===== config.mk =====
export PLATFORM = asap7
export DESIGN_NAME = spidergon_flit_injector
export DESIGN_NICKNAME = d
export VERILOG_FILES = /design/src/rtl/spidergon_flit_injector.sv
export SDC_FILE = /design/constraint.sdc
export NUM_CORES = 1
export LEC_CHECK = 0
export ABC_AREA = 1
export BUFFER_PORTS_ARGS = -buffer_cell BUFx4_ASAP7_75t_R
export CORE_MARGIN = 2
export CORE_UTILIZATION = 58
export CORNER = BC
export DETAILED_ROUTE_END_ITERATION = 7
export GPL_ROUTABILITY_DRIVEN = 0
export PLACE_DENSITY = 0.85
export SETUP_SLACK_MARGIN = 20.0
export SLEW_MARGIN = 5
export SYNTH_ARGS = -nofsm -noshare
export SYNTH_HDL_FRONTEND = slang
export SYNTH_SLANG_ARGS = --single-unit

===== constraint.sdc =====
# times in ps, capacitances in fF
create_clock -name i_clk -period 390 [get_ports i_clk]
set_input_delay 39 -clock i_clk [delete_from_list [all_inputs] [get_ports i_clk]]
set_output_delay 39 -clock i_clk [all_outputs]
set_load 2 [all_outputs]

===== src/rtl/spidergon_flit_injector.sv =====
// spidergon_flit_injector: packetises local messages into head/body/tail flits
// and issues them into the node's per-VC input buffers under credit flow control.
module spidergon_flit_injector #(
  parameter int NUM_OF_NODES = 8,
  parameter int FLIT_DATA_WIDTH = 16,
  parameter int NODE_BUFFER_WIDTH = 32,
  parameter int NUM_OF_VIRTUAL_CHANNELS = 2,
  parameter int NODE_ID = 0,
  localparam int DESTW = $clog2(NUM_OF_NODES),
  localparam int VCW = NUM_OF_VIRTUAL_CHANNELS > 1 ? $clog2(NUM_OF_VIRTUAL_CHANNELS) : 1
) (
  input  logic                               i_clk,
  input  logic                               i_rst_n,
  input  logic                               i_msg_valid,
  output logic                               o_msg_ready,
  input  logic [DESTW-1:0]                   i_msg_dest,
  input  logic [3:0]                         i_msg_len,
  input  logic                               i_pld_valid,
  output logic                               o_pld_ready,
  input  logic [FLIT_DATA_WIDTH-1:0]         i_pld_data,
  output logic                               o_flit_valid,
  output logic [1:0]                         o_flit_type,
  output logic [VCW-1:0]                     o_flit_vc,
  output logic [FLIT_DATA_WIDTH-1:0]         o_flit_data,
  input  logic [NUM_OF_VIRTUAL_CHANNELS-1:0] i_credit_return,
  output logic                               o_credit_overflow
);
  localparam int NVC = NUM_OF_VIRTUAL_CHANNELS;
  localparam int CREDITS = NODE_BUFFER_WIDTH / FLIT_DATA_WIDTH;
  localparam int CW = $clog2(CREDITS + 1);
  localparam logic [CW-1:0] FULL = CW'(CREDITS);
  localparam logic [DESTW-1:0] SRC = DESTW'(NODE_ID);
  typedef enum logic [1:0] {IDLE, HEAD, BODY, DROP} state_t;
  state_t r_state;
  logic [DESTW-1:0] r_dest;
  logic [3:0] r_len, r_rem;
  logic [VCW-1:0] r_vc, w_sel, w_send_vc;
  logic [CW-1:0] r_cred [NVC];
  logic [NVC-1:0] w_has;
  logic w_send, w_msg_hs, w_pld_hs;
  logic [1:0] w_type;
  logic [FLIT_DATA_WIDTH-1:0] w_head;

  // Descending scan so the lowest-indexed VC with credit wins
  always_comb begin
    w_sel = '0;
    w_has = '0;
    for (int v = NVC - 1; v >= 0; v--) begin
      w_has[v] = r_cred[v] != '0;
      if (w_has[v]) w_sel = VCW'(v);
    end
  end

  always_comb begin
    w_head = '0;
    w_head[DESTW-1:0] = r_dest;
    w_head[2*DESTW-1:DESTW] = SRC;
  end

  assign o_msg_ready = i_rst_n && r_state == IDLE;
  assign o_pld_ready = r_state == DROP || (r_state == BODY && w_has[r_vc]);
  assign w_msg_hs = i_msg_valid && o_msg_ready;
  assign w_pld_hs = i_pld_valid && o_pld_ready;
  assign w_send = (r_state == HEAD && |w_has) || (r_state == BODY && w_pld_hs);
  assign w_send_vc = r_state == HEAD ? w_sel : r_vc;
  assign w_type = r_state == HEAD ? (r_len == '0 ? 2'b11 : 2'b00) : (r_rem == 4'd1 ? 2'b10 : 2'b01);

  always_ff @(posedge i_clk or negedge i_rst_n) begin
    if (!i_rst_n) begin
      r_state <= IDLE;
      r_dest <= '0;
      r_len <= '0;
      r_rem <= '0;
      r_vc <= '0;
      o_flit_valid <= 1'b0;
      o_flit_type <= 2'b00;
      o_flit_vc <= '0;
      o_flit_data <= '0;
      o_credit_overflow <= 1'b0;
      for (int v = 0; v < NVC; v++) r_cred[v] <= FULL;
    end else begin
      o_flit_valid <= w_send;
      if (w_send) begin
        o_flit_type <= w_type;
        o_flit_vc <= w_send_vc;
        o_flit_data <= r_state == HEAD ? w_head : i_pld_data;
      end
      // A return and a send on the same VC in one cycle cancel out
      for (int v = 0; v < NVC; v++) begin
        if (i_credit_return[v] && !(w_send && w_send_vc == VCW'(v))) begin
          if (r_cred[v] == FULL) o_credit_overflow <= 1'b1;
          else r_cred[v] <= r_cred[v] + CW'(1);
        end else if (!i_credit_return[v] && w_send && w_send_vc == VCW'(v)) begin
          r_cred[v] <= r_cred[v] - CW'(1);
        end
      end
      case (r_state)
        IDLE: if (w_msg_hs) begin
          r_dest <= i_msg_dest;
          r_len <= i_msg_len;
          r_rem <= i_msg_len;
          r_state <= i_msg_dest == SRC ? (i_msg_len == '0 ? IDLE : DROP) : HEAD;
        end
        HEAD: if (w_send) begin
          r_vc <= w_sel;
          r_state <= r_len == '0 ? IDLE : BODY;
        end
        BODY, DROP: if (w_pld_hs) begin
          r_rem <= r_rem - 4'd1;
          if (r_rem == 4'd1) r_state <= IDLE;
        end
        default: r_state <= IDLE;
      endcase
    end
  end
endmodule


* After elaboration in Yosys (flattened, before gate mapping)
Cells that the tools add are included.
** Storage, ports and cells
- Bits in registers :: 39
- Bits of input ports :: 29
- Output and inout bits :: 23
- Word-level logic and storage cells :: 98
** Cells by class
- Equality and inequality tests :: 12
- Bitwise operators :: 1
- Reductions and logical operators :: 37
- Multiplexer cells :: 30
- Magnitude comparators :: 1
- Add/sub/neg operators :: 5
** Operators by type and width (number)
- 2-bit two-way mux :: 16
- 16-bit two-way mux :: 1
- 1-bit logical AND :: 14
- 2-bit != test (second input constant) :: 6
- 2-bit nonzero test :: 5
- 1-bit two-way mux :: 9
- 2-bit == test (second input constant) :: 4
- 4-bit logical NOT :: 2
- 4-bit two-way mux :: 2
- 4-bit case mux with 2 select lines :: 1
- 2-bit AND reduction :: 4
- 2-bit case mux with 3 select lines :: 1
- 2-bit by 1-bit adder with 2-bit output (second input constant) :: 2
- 4-bit by 1-bit == test with 1-bit output (second input constant) :: 1
- 1-bit logical NOT :: 4
- 4-bit AND reduction :: 1
- 2-bit OR reduction :: 2
- 2-bit by 1-bit subtractor with 2-bit output (second input constant) :: 2
- 4-bit by 1-bit subtractor with 4-bit output (second input constant) :: 1
- 3-bit logical NOT :: 1
- 3-bit AND reduction :: 1
- 2-bit by 1-bit == test with 1-bit output (second input constant) :: 1
- 2-bit logical NOT :: 1
- 1-bit logical OR :: 2
- other kinds (2) :: 2

* Depth between registers and ports, before layout
Gate-level depths: netlist of run 1.
- Word-level depth :: 14
- Depth in mapped cells :: 11
- Mapped depth without buffers :: 10

* Worst setup path before layout of run 1
OpenSTA, ideal clock, no wires.
- Path kind :: reg-to-reg
- Start :: register r_state[0]
- End :: register r_cred[2] (netlist name)
- Path buffers :: 2
- Stages on the path, launching flop included :: 10
- Clock period less this slack :: 206.8 ps
- Slack :: 183.2 ps
- Arrival :: 192.2 ps
- Data required time :: 375.3 ps
- Library setup time :: 14.7 ps
- Path through :: DFFASRHQNx1 BUFx12f NOR2x2 OA21x2 INVx1 OAI21x1 BUFx6f NAND3x1 OAI21x1 XOR2x2
** On the way
- Word-level cells in the longest chain between the ends :: 11
- Elaborated cells between the ends (all ways) :: 20
- Classes of those cells :: eq/ne (4); mux (2); bitwise (1); reduce/logical (13)
** Ends and longest elaborated chain
- start: declaration :: line 34 : state_t r_state;
- start signal: assignment :: line 102 : r_state <= i_msg_dest == SRC ? (i_msg_len == '0 ? IDLE : DROP) : HEAD;
- start signal: assignment :: line 106 : r_state <= r_len == '0 ? IDLE : BODY;
- 2-bit == test :: line 61, 64
- 1-bit logical AND :: line 61 : assign o_pld_ready = r_state == DROP || (r_state == BODY && w_has[r_vc]);
- 1-bit logical OR :: line 61
- 1-bit logical AND :: line 63 : assign w_pld_hs = i_pld_valid && o_pld_ready;
- 1-bit logical AND :: line 64 : assign w_send = (r_state == HEAD && |w_has) || (r_state == BODY && w_pld_hs);
- 1-bit logical OR * :: line 64
- named net w_send :: line 40 : logic w_send, w_msg_hs, w_pld_hs;
- 1-bit logical AND :: line 90 : if (i_credit_return[v] && !(w_send && w_send_vc == VCW'(v))) begin
- 1-bit logical NOT :: line 90
- 1-bit logical AND :: line 90
- 2-bit != test (no line) / 2-bit nonzero test (equally long branches)
- 2-bit AND reduction (no line)
- end signal: indexed assignment :: line 92 : else r_cred[v] <= r_cred[v] + CW'(1);
- end signal: indexed assignment :: line 94 : r_cred[v] <= r_cred[v] - CW'(1);
- end: declaration :: line 38 : logic [CW-1:0] r_cred [NVC];
Mark *: on every way through the listed nets, which the timed path passes. The rest lies on a longest branch.
A chain may end at the register's enable or synchronous reset.

* Worst setup path in the final report of run 1
- Start :: register r_state[0]
- End :: register r_rem[2]
** On the way
- Word-level cells in the longest chain between the ends :: 6
- Elaborated cells between the ends (all ways) :: 14
- Classes of those cells :: eq/ne (4); mux (1); reduce/logical (9)
** Ends and longest elaborated chain
- 2-bit == test :: line 61, 97
- 1-bit logical AND :: line 61
- 1-bit logical OR :: line 61
- 1-bit logical AND :: line 63
- 2-bit != test (no line)
- 3-bit AND reduction (no line)
- end signal: assignment :: line 101 : r_rem <= i_msg_len;
- end signal: assignment :: line 109 : r_rem <= r_rem - 4'd1;
- end: declaration :: line 36 : logic [3:0] r_len, r_rem;
Several ways; a longest one is shown, not always the timed one.

==> results of run 1 <==
[stage by stage]
stage	instances	utilization, %	instance area (um^2)	hold slack, ps
global placement	353	76.15	38.97	39.28
floorplan	260	-	33.32	13.21
global route	361	77.81	39.82	4.106
CTS	361	77.81	39.82	8.795
detailed placement	353	76.15	38.97	39.53
finish	361	77.81	39.82	5.722
[power breakdown]
group          switching, W  internal, W
logic              0.000247     0.000239
registers         0.0000698     0.000256
clock network     0.0000504    0.0000476
total              0.000367     0.000543
[cells by family after synthesis]
kind of cell              after synthesis
buffers and inverters                  53
DFF                                    39
other                                   1
and+or+nand+nor                        56
xor gates and xnor gates                3
AOI/OAI and AO/OA                      70
[critical path: stages, from the launching register on]
cell and delay (ps):
DFFASRHQNx1 101, INVx8 11, AOI21x1 16, AOI211x1 56
OAI22x1 31, NOR2x1 34, AOI21x1 14, AO21x1 13
[routing by layer]
metal	global-route usage, %	wire, um	vias up	share of wire [%]
M2	13.59	238	1195	38
M4	1.934	61	28	9.7
M1	-	-	861	-
M7	0	0	-	0
M5	2.379	35	0	5.6
M3	11.96	294	170	47
M6	0	0	0	0
[flip-flops by register name (all words and copies together), names as in the netlist]
name,count
r_state,2
r_vc,1
r_cred,4
r_rem,4
o_flit_type,2
o_flit_valid,1
o_credit_overflow,1
r_len,4
o_flit_data,16
r_dest,3
o_flit_vc,1
[synthesized netlist by cell type (all sizes together)]
library cell	number
AND2	5
AND3	3
AND4	2
AO21	19
AO32	13
AOI21	18
AOI211	2
BUF	11
DFFASRHQN	39
INV	42
NAND2	18
NAND3	3
NOR2	20
NOR3	2
OA21	7
OA211	3
OAI21	7
OAI22	1
OR2	1
OR4	2
TIEHI	1
XNOR2	1
XOR2	2
[cell type report]
type                    instances  share of cell area [%]
flip-flops and latches         39                   37.13
inverters                      42                   4.943
repair buffers                 52                   13.29
clock inverters                 1                  0.1831
tie cells                      39                   4.284
multi-input cells             129                   34.42
well taps                      52                   3.808
clock buffers                   7                   1.941
[final timing paths]
check	endpoint	slack [ps]
min in group i_clk	r_dest[0]$_DFFE_PN0P_	16
worst max register to register	r_rem[2]$_DFFE_PN0P_	91
worst min register to register	o_flit_data[1]$_DFFE_PN0P_	40
max in group asynchronous	r_cred[3]$_DFFE_PN1P_	345
worst max-delay path	r_rem[2]$_DFFE_PN0P_	91
worst min-delay path	r_cred[0]$_DFFE_PN0P_	6
[cells in the final DEF (no fill, tap or decap), drive strengths merged]
cell type | netlist | routed
AND2 | 5 | 5
AND3 | 3 | 3
AND4 | 2 | 2
AO21 | 19 | 19
AO32 | 13 | 13
AOI21 | 18 | 18
AOI211 | 2 | 2
BUF | 11 | 59
DFFASRHQN | 39 | 39
INV | 42 | 43
NAND2 | 18 | 18
NAND3 | 3 | 3
NOR2 | 20 | 20
NOR3 | 2 | 2
OA21 | 7 | 7
OA211 | 3 | 3
OAI21 | 7 | 7
OAI22 | 1 | 1
OR2 | 1 | 1
OR4 | 2 | 2
TIEHI | 1 | 39
XNOR2 | 1 | 1
XOR2 | 2 | 2
==> flow_summary.yaml, run 1 <==
timing:
  setup_tns_ps: 0
  finalWorstSetupSlack_ps: 90.92
  fmax_mhz: 3344
  finalSetupViolCount: 0
  finalCriticalPeriod_ps: 299.1
  rsz0062_at_grt: "no"
  slew_headroom_pct: 56.04
  post-route-period-util_pct: 76.69
  fin_worst_skew_ps: 3.587
  worst_pin_slew_ps: 140.7
  final-hold-violation-count: 0
  finalMaxSlewViolations: 0
clock_network:
  cts_tree: "built"
  ctsResizeCount: 0
  cts_root_buf: "BUFx2"
  hold_buffers: 0
  cts.sinks: 39
  htreeDepth: 2
  clock_latency_ps: 39
  cts-buffers-inserted: 5
  clk_pin_slew_ps: 27
  cts.path.max_buffers: 2
  cts_setup_buffers: 0
detailed_routing:
  drcViolationCount: 0
  drtIter0Drc: 55
  routed_wl_um: 630
  vias: 2254
  dr.pass1.iters: 3
  ant_nets: 0
  wl_per_cell_um: 1.745
  vias_per_cell: 6.244
power:
  p_leak_nw: 18.73
  power_density_mw_per_mm2: 22850
  peakVddDrop_uv: 4019
  total_power_w: 0.0009098
finish:
  layout-drive-gt1-share_pct: 27.51
  regArea_um2: 14.78
  multiInputGateArea_um2: 13.71
  nets: 337
  syn_to_final_growth_pct: 25.80
  antennaDiodeCount: 0
  fill_cells: 247
flow_run:
  max_cap_violations: 0
global_routing:
  grt_pass1_wl_um: 1012
  grt_overflow_total: 0
  grt_max_degree: 42
  grt_pass1_vias: 2096
  grt_usage_pct: 6.116
synth:
  syn_inst: 222
  synth_top_cell_area_share_pct: 46.71
  synthSimpleGateAreaFrac_pct: 17.55
  yosysTopAreaCell: "DFFASRHQNx1"
  synth_comb_area_leader: "compound AO/OA/AOI/OAI gates"
  synthAdderAreaFrac_pct: 0
  ys_seq_elements: 39
  synthDistinctLibCells: 31
  synth-xor-area-share_pct: 1.566
  synth.cell_area_um2: 31.65
  yosys-top-cells-area: "DFFASRHQNx1 47%, AOI21x1 6.6%, INVx1 5.4%"
  yosysSeqAreaShare_pct: 46.71
  yosysWarningCount: 1
  avgSynthCellArea_um2: 0.1426
  synth-compound-area-share_pct: 24.18
hold_path:
  hp-class: "input pin to asynchronous set/reset pin"
critical_path:
  cp.arrival_ps: 325
  r2r_cells: 7
  worst-endpoint-required_ps: 416
  endpoint_kind: "flop"
  path_class: "flop to flop"
  cp_max_fo: 19
  reg2reg_from: "r_state[0]$_DFFE_PN0P_"
  startpoint: "r_state[0]$_DFFE_PN0P_"
  start_kind: "flop"
floorplanning:
  die_w_um: 11.39
  core_area_um2: 51.18
  pin_count: 52
  die_h_um: 11.39
  dieArea_um2: 129.7
  rows: 26
  initial_core_util_pct: 61.85
placement:
  place_ws_ps: 103.3
  dp_hpwl_um: 504
  port_buffers: 51
run_status:
  run_status: "finished clean"
Power figures use the tool's default switching activity.
==> inputs of run 2 (changes only) <==
- ABC_AREA: 1 -> 0
- CORE_UTILIZATION: 58 -> 50
- PLACE_DENSITY: 0.85 -> 0.78
- clock period: 390 -> 250 ps (I/O delays scaled with it)
==> run 2 against run 1 <==
Against the previous run: sequential power rose by 62%; synthesized area decreased by 2.3%; sequential share of layout area shrank 0.27 points; routed wire length is 3.7% lower; worst hold slack got worse by 3.1 ps; register-to-register slack lost 66 ps; critical endpoint is now r_cred[3]$_DFFE_PN1P_; first-iteration DRC count rose by 31%; combinational power is 63% higher; clock-buffer cell count is the same; core utilization down 9.6 points.
==> flow_summary.yaml, run 2 <==
clock_network:
  hold_buffers: 0
  cts_setup_buffers: 0
  clock_latency_ps: 39
  htreeDepth: 2
  cts_tree: "built"
  ctsResizeCount: 0
  cts-buffers-inserted: 5
  cts.path.max_buffers: 2
  clk_pin_slew_ps: 26
  cts_root_buf: "BUFx2"
  cts.sinks: 39
synth:
  ys_seq_elements: 39
  yosysWarningCount: 1
  synthDistinctLibCells: 33
  avgSynthCellArea_um2: 0.1445
  yosysTopAreaCell: "DFFASRHQNx1"
  yosys-top-cells-area: "DFFASRHQNx1 48%, OA21x2 6.3%, OAI21x1 5.3%"
  synthTopCellsByCount: "39 x DFFASRHQNx1, 34 x INVx1, 19 x OA21x2"
  synth_most_common_cell: "DFFASRHQNx1"
  synth_top_cell_area_share_pct: 47.81
  synth.cell_area_um2: 30.92
  syn_inst: 214
  synthArstFlopShare_pct: 100.0
  synthFlopType: "DFFASRHQNx1"
  yosysSeqAreaShare_pct: 47.81
critical_path:
  start_kind: "flop"
  cp.arrival_ps: 253
  worst-endpoint-required_ps: 278
  cp_max_fo: 11
  endpoint_kind: "flop"
  path_class: "flop to flop"
detailed_routing:
  vias_per_cell: 6.082
  dr_wl_m4_um: 64
  routed_wl_um: 607
  ant_nets: 0
  wl_m2_um: 202
  wl_per_cell_um: 1.649
  drtIter0Drc: 72
  drcViolationCount: 0
  dr.pass1.iters: 2
  vias: 2238
  wl_m3_um: 296
finish:
  antennaDiodeCount: 0
  regArea_um2: 14.78
  syn_to_final_growth_pct: 29.70
  fill_cells: 311
  nets: 340
  multiInputGateArea_um2: 13.52
  final_cell_mix: "51 x BUFx4, 39 x DFFASRHQNx1, 39 x TIEHIx1"
  layout-drive-gt1-share_pct: 35.26
  largest_register_ffs: 16
  largest_register: "o_flit_data"
  final_cells: 368
  layout_commonest_cell: "BUFx4"
timing:
  finalMaxSlewViolations: 0
  finalWorstSetupSlack_ps: 25.21
  finalCriticalPeriod_ps: 224.8
  setup_tns_ps: 0
  slew_headroom_pct: 66.51
  finalSetupViolCount: 0
  rsz0062_at_grt: "no"
  fmax_mhz: 4449
  post-route-period-util_pct: 89.91
  fin_worst_skew_ps: 3.671
  final-hold-violation-count: 0
  worst_pin_slew_ps: 107.2
global_routing:
  grt_usage_pct: 5.309
  grt_overflow_total: 0
  grt_pass1_vias: 2019
  grt_pass1_wl_um: 962
  grt_max_degree: 40
power:
  peakVddDrop_uv: 7244
  power_density_mw_per_mm2: 36720
  p_leak_nw: 19.91
  total_power_w: 0.001473
floorplanning:
  dieArea_um2: 140.8
  pin_count: 52
  die_w_um: 11.86
  initial_core_util_pct: 52.60
  rows: 28
  core_area_um2: 58.79
  die_h_um: 11.86
placement:
  port_buffers: 51
  place_ws_ps: 27.66
  dp_hpwl_um: 484.1
  dp.cells: 355
hold_path:
  hp-class: "input pin to flop"
run_status:
  run_status: "finished clean"
flow_run:
  max_cap_violations: 0
[run 2: worst max-delay path, stage by stage (launching register included)]
cell and delay, ps:
DFFASRHQNx1 60, NAND2x1 24, OA211x2 25, INVx1 9, AND2x4 20, INVx3 14
AND4x1 27, AO21x1 16, XNOR2x1 16
[run 2: routing by layer]
| metal | track usage (%) | part of all wire (%) | vias to the layer above |
|---|---|---|---|
| M1 | - | - | 869 |
| M2 | 10.88 | 33 | 1185 |
| M7 | 0 | 0 | - |
| M3 | 10.49 | 49 | 143 |
| M4 | 2.109 | 11 | 41 |
| M5 | 2.523 | 7.2 | 0 |
| M6 | 0 | 0 | 0 |
[run 2: worst paths after layout]
kind	start	end	slack [ps]	cells after the start
worst min-delay path	i_msg_dest[1]	r_dest[1]$_DFFE_PN0P_	3	2
worst max register to register	r_cred[3]$_DFFE_PN1P_	r_cred[3]$_DFFE_PN1P_	25	8
worst min register to register	o_flit_data[2]$_DFFE_PN0P_	o_flit_data[2]$_DFFE_PN0P_	40	1
min in group asynchronous	i_rst_n	o_flit_data[4]$_DFFE_PN0P_	4	2
worst max-delay path	r_cred[3]$_DFFE_PN1P_	r_cred[3]$_DFFE_PN1P_	25	8
max in group asynchronous	i_rst_n	r_cred[1]$_DFFE_PN1P_	188	2
[run 2: kinds of logic after synthesis]
| family | after synthesis | synth area share, % |
|---|---|---|
| other | 1 | 0.1414 |
| XOR/XNOR | 3 | 1.650 |
| buffers and inverters | 45 | 8.345 |
| AND/OR/NAND/NOR | 56 | 16.97 |
| flip-flops | 39 | 47.81 |
| AO/OA/AOI/OAI | 70 | 25.08 |
[run 2: cell type report]
| type | instances | area share [%] |
|---|---|---|
| Tap cell | 56 | 4.071 |
| Inverter | 36 | 4.035 |
| Tie cell | 39 | 4.253 |
| Timing Repair Buffer | 61 | 14.98 |
| Multi-Input combinational cell | 129 | 33.70 |
| Sequential cell | 39 | 36.86 |
| Clock inverter | 1 | 0.1818 |
| Clock buffer | 7 | 1.927 |
[run 2: stage by stage]
| stage | utilization, % | hold WS (ps) | instance area (um^2) |
|---|---|---|---|
| 3_5_place_dp | 66.17 | 39.60 | 38.90 |
| 4_1_cts | 67.61 | 1.510 | 39.75 |
| 5_1_grt | 68.23 | 0.04871 | 40.11 |
| 6_report | 68.23 | 2.597 | 40.11 |
| 3_3_place_gp | 66.17 | 39.53 | 38.90 |
| 2_1_floorplan | - | -0.7917 | 32.59 |
[run 2: power breakdown]
| group | leakage (nW) | internal [W] | switching (W) |
|---|---|---|---|
| Sequential | 4.63 | 0.000414 | 0.000115 |
| Combinational | 14.6 | 0.000417 | 0.000375 |
| Clock | 0.647 | 0.0000743 | 0.0000780 |
| Total | 19.9 | 0.000905 | 0.000568 |
==> inputs of run 3 (changes only) <==
- clock period: 250 -> 200 ps (I/O delays scaled with it)
==> run 3 against run 2 <==
Against the previous run: core utilization rose by 7.5 points; register-to-register slack worse by 20 ps; largest cell class unchanged; combinational power rose by 58%; clock skew increased by 0.29 ps; largest power group unchanged; clock power increased by 20%; critical path depth shrank 3.
==> flow_summary.yaml, run 3 (synthesized netlist as in run 2, its figures left out) <==
detailed_routing:
  drcViolationCount: 0
  drtIter0Drc: 55
  routed_wl_um: 677
  vias_per_cell: 5.954
  dr.pass1.iters: 3
  ant_nets: 0
  vias: 2435
  wl_per_cell_um: 1.655
finish:
  layout-drive-gt1-share_pct: 44.48
  syn_to_final_growth_pct: 43.90
  final_cell_mix: "49 x BUFx4, 39 x DFFASRHQNx1, 39 x TIEHIx1"
  layout_commonest_cell: "BUFx4"
  largest_register: "o_flit_data"
  stdcell_area_um2: 44.50
  nets: 381
  fill_cells: 280
  largest_register_ffs: 16
  multiInputGateArea_um2: 13.94
  regArea_um2: 14.78
  antennaDiodeCount: 0
critical_path:
  start_kind: "flop"
  endpoint_kind: "output port"
  cp_max_fo: 3
  worst-endpoint-required_ps: 180
  path_class: "flop to output port"
  cp.arrival_ps: 177
global_routing:
  grt_max_degree: 40
  grt_overflow_total: 0
  grt_pass1_vias: 2287
  grt_pass1_wl_um: 1112
  grt_usage_pct: 6.121
placement:
  dp_hpwl_um: 498.7
  place_ws_ps: 0.5311
  port_buffers: 51
  place_area_um2: 40.43
floorplanning:
  die_w_um: 11.86
  dieArea_um2: 140.8
  rows: 28
  die_h_um: 11.86
  pin_count: 52
  core_area_um2: 58.79
  initial_core_util_pct: 52.60
timing:
  final-hold-violation-count: 0
  worst_pin_slew_ps: 108.9
  slew_headroom_pct: 65.97
  finalMaxSlewViolations: 0
  post-route-period-util_pct: 98.74
  finalSetupViolCount: 0
  hold_ws_ps: 0.1479
  fmax_mhz: 5064
  finalCriticalPeriod_ps: 197.5
  rsz0062_at_grt: "yes"
  fin_worst_skew_ps: 3.963
  finalWorstSetupSlack_ps: 2.510
clock_network:
  htreeDepth: 2
  cts.path.max_buffers: 2
  cts_tree: "built"
  cts-buffers-inserted: 5
  clock_latency_ps: 41
  clk_pin_slew_ps: 29
  cts.sinks: 39
  cts_root_buf: "BUFx2"
power:
  power_density_mw_per_mm2: 46400
  p_leak_nw: 24.07
  peakVddDrop_uv: 10680
  total_power_w: 0.002065
flow_run:
  max_cap_violations: 0
hold_path:
  hp-class: "input pin to asynchronous set/reset pin"
run_status:
  run_status: "finished clean"
==> run 3: cell count changes in the layout (fill, tap and decap cells not counted), moves of 2 or more <==
cell	change
BUFx4	-2
AND2x4	+2
BUFx2	+15
BUFx3	+19
NAND2x2	+2
AND2x2	-2
NAND2x1	-2
INVx5	+2
BUFx6f	+8
==> run 3: final timing paths <==
check                                            from                          to  slack, ps  cells past startpoint
max                             r_cred[2]$_DFFE_PN0P_                 o_pld_ready          3                      5
max in group asynchronous                     i_rst_n       r_cred[1]$_DFFE_PN1P_        140                      2
min                                           i_rst_n  o_flit_data[0]$_DFFE_PN0P_        0.1                      2
min in group i_clk                      i_msg_dest[2]       r_dest[2]$_DFFE_PN0P_          6                      3
max reg2reg                     r_cred[1]$_DFFE_PN1P_       r_cred[3]$_DFFE_PN1P_          5                      9
min reg2reg                o_flit_type[0]$_DFFE_PN0P_  o_flit_type[0]$_DFFE_PN0P_         40                      1
==> run 3: power breakdown <==
group	total (W)	leakage [nW]	switching, W	internal, W
Sequential	0.000636	4.63	0.000119	0.000517
Clock	0.000183	0.576	0.000107	0.0000752
Combinational	0.00125	18.9	0.000552	0.000693
==> run 3: what timing repair did <==
| item | 4_1_cts | 5_1_grt |
|---|---|---|
| endpoints found under the hold margin | 21 | 0 |
| hold buffers | 20 | 0 |
| gates resized for setup | 12 | 6 |
| setup endpoints to repair | 31 | 30 |
| pin swaps | 13 | 9 |
| setup buffers | 9 | 2 |
==> run 3: layout make-up <==
type / count / area share (%)
clock buffer: 6 / 1.343
clock inverter: 2 / 0.3932
inverter: 36 / 3.768
multi-input combinational: 129 / 31.32
sequential: 39 / 33.22
tap: 56 / 3.670
tie: 39 / 3.834
timing repair buffer: 102 / 22.44
==> run 3: per-stage QoR <==
step | cells | setup TNS [ps] | utilization (%)
2_1_floorplan | 252 | -101.1 | -
3_3_place_gp | 370 | 0 | 68.77
3_5_place_dp | 370 | 0 | 68.77
4_1_cts | 407 | 0 | 74.93
5_1_grt | 409 | -8.531 | 75.69
6_report | 409 | 0 | 75.69
==> run 3: metal layers <==
layer	part of all wire [%]	wire length, um	vias up	global-route usage, %
M1	-	-	952	-
M6	0	0	0	0
M3	51	346	144	12.76
M2	36	242	1308	12.41
M5	4.3	29	0	2.196
M4	8.7	59	31	2.397
M7	0	0	-	0
==> run 3: worst max-delay path, stage by stage, from the launching register on <==
cell,delay (ps)
DFFASRHQNx1,51
AND3x1,25
AOI21x1,13
BUFx3,17
OA21x2,18
BUFx6f,13
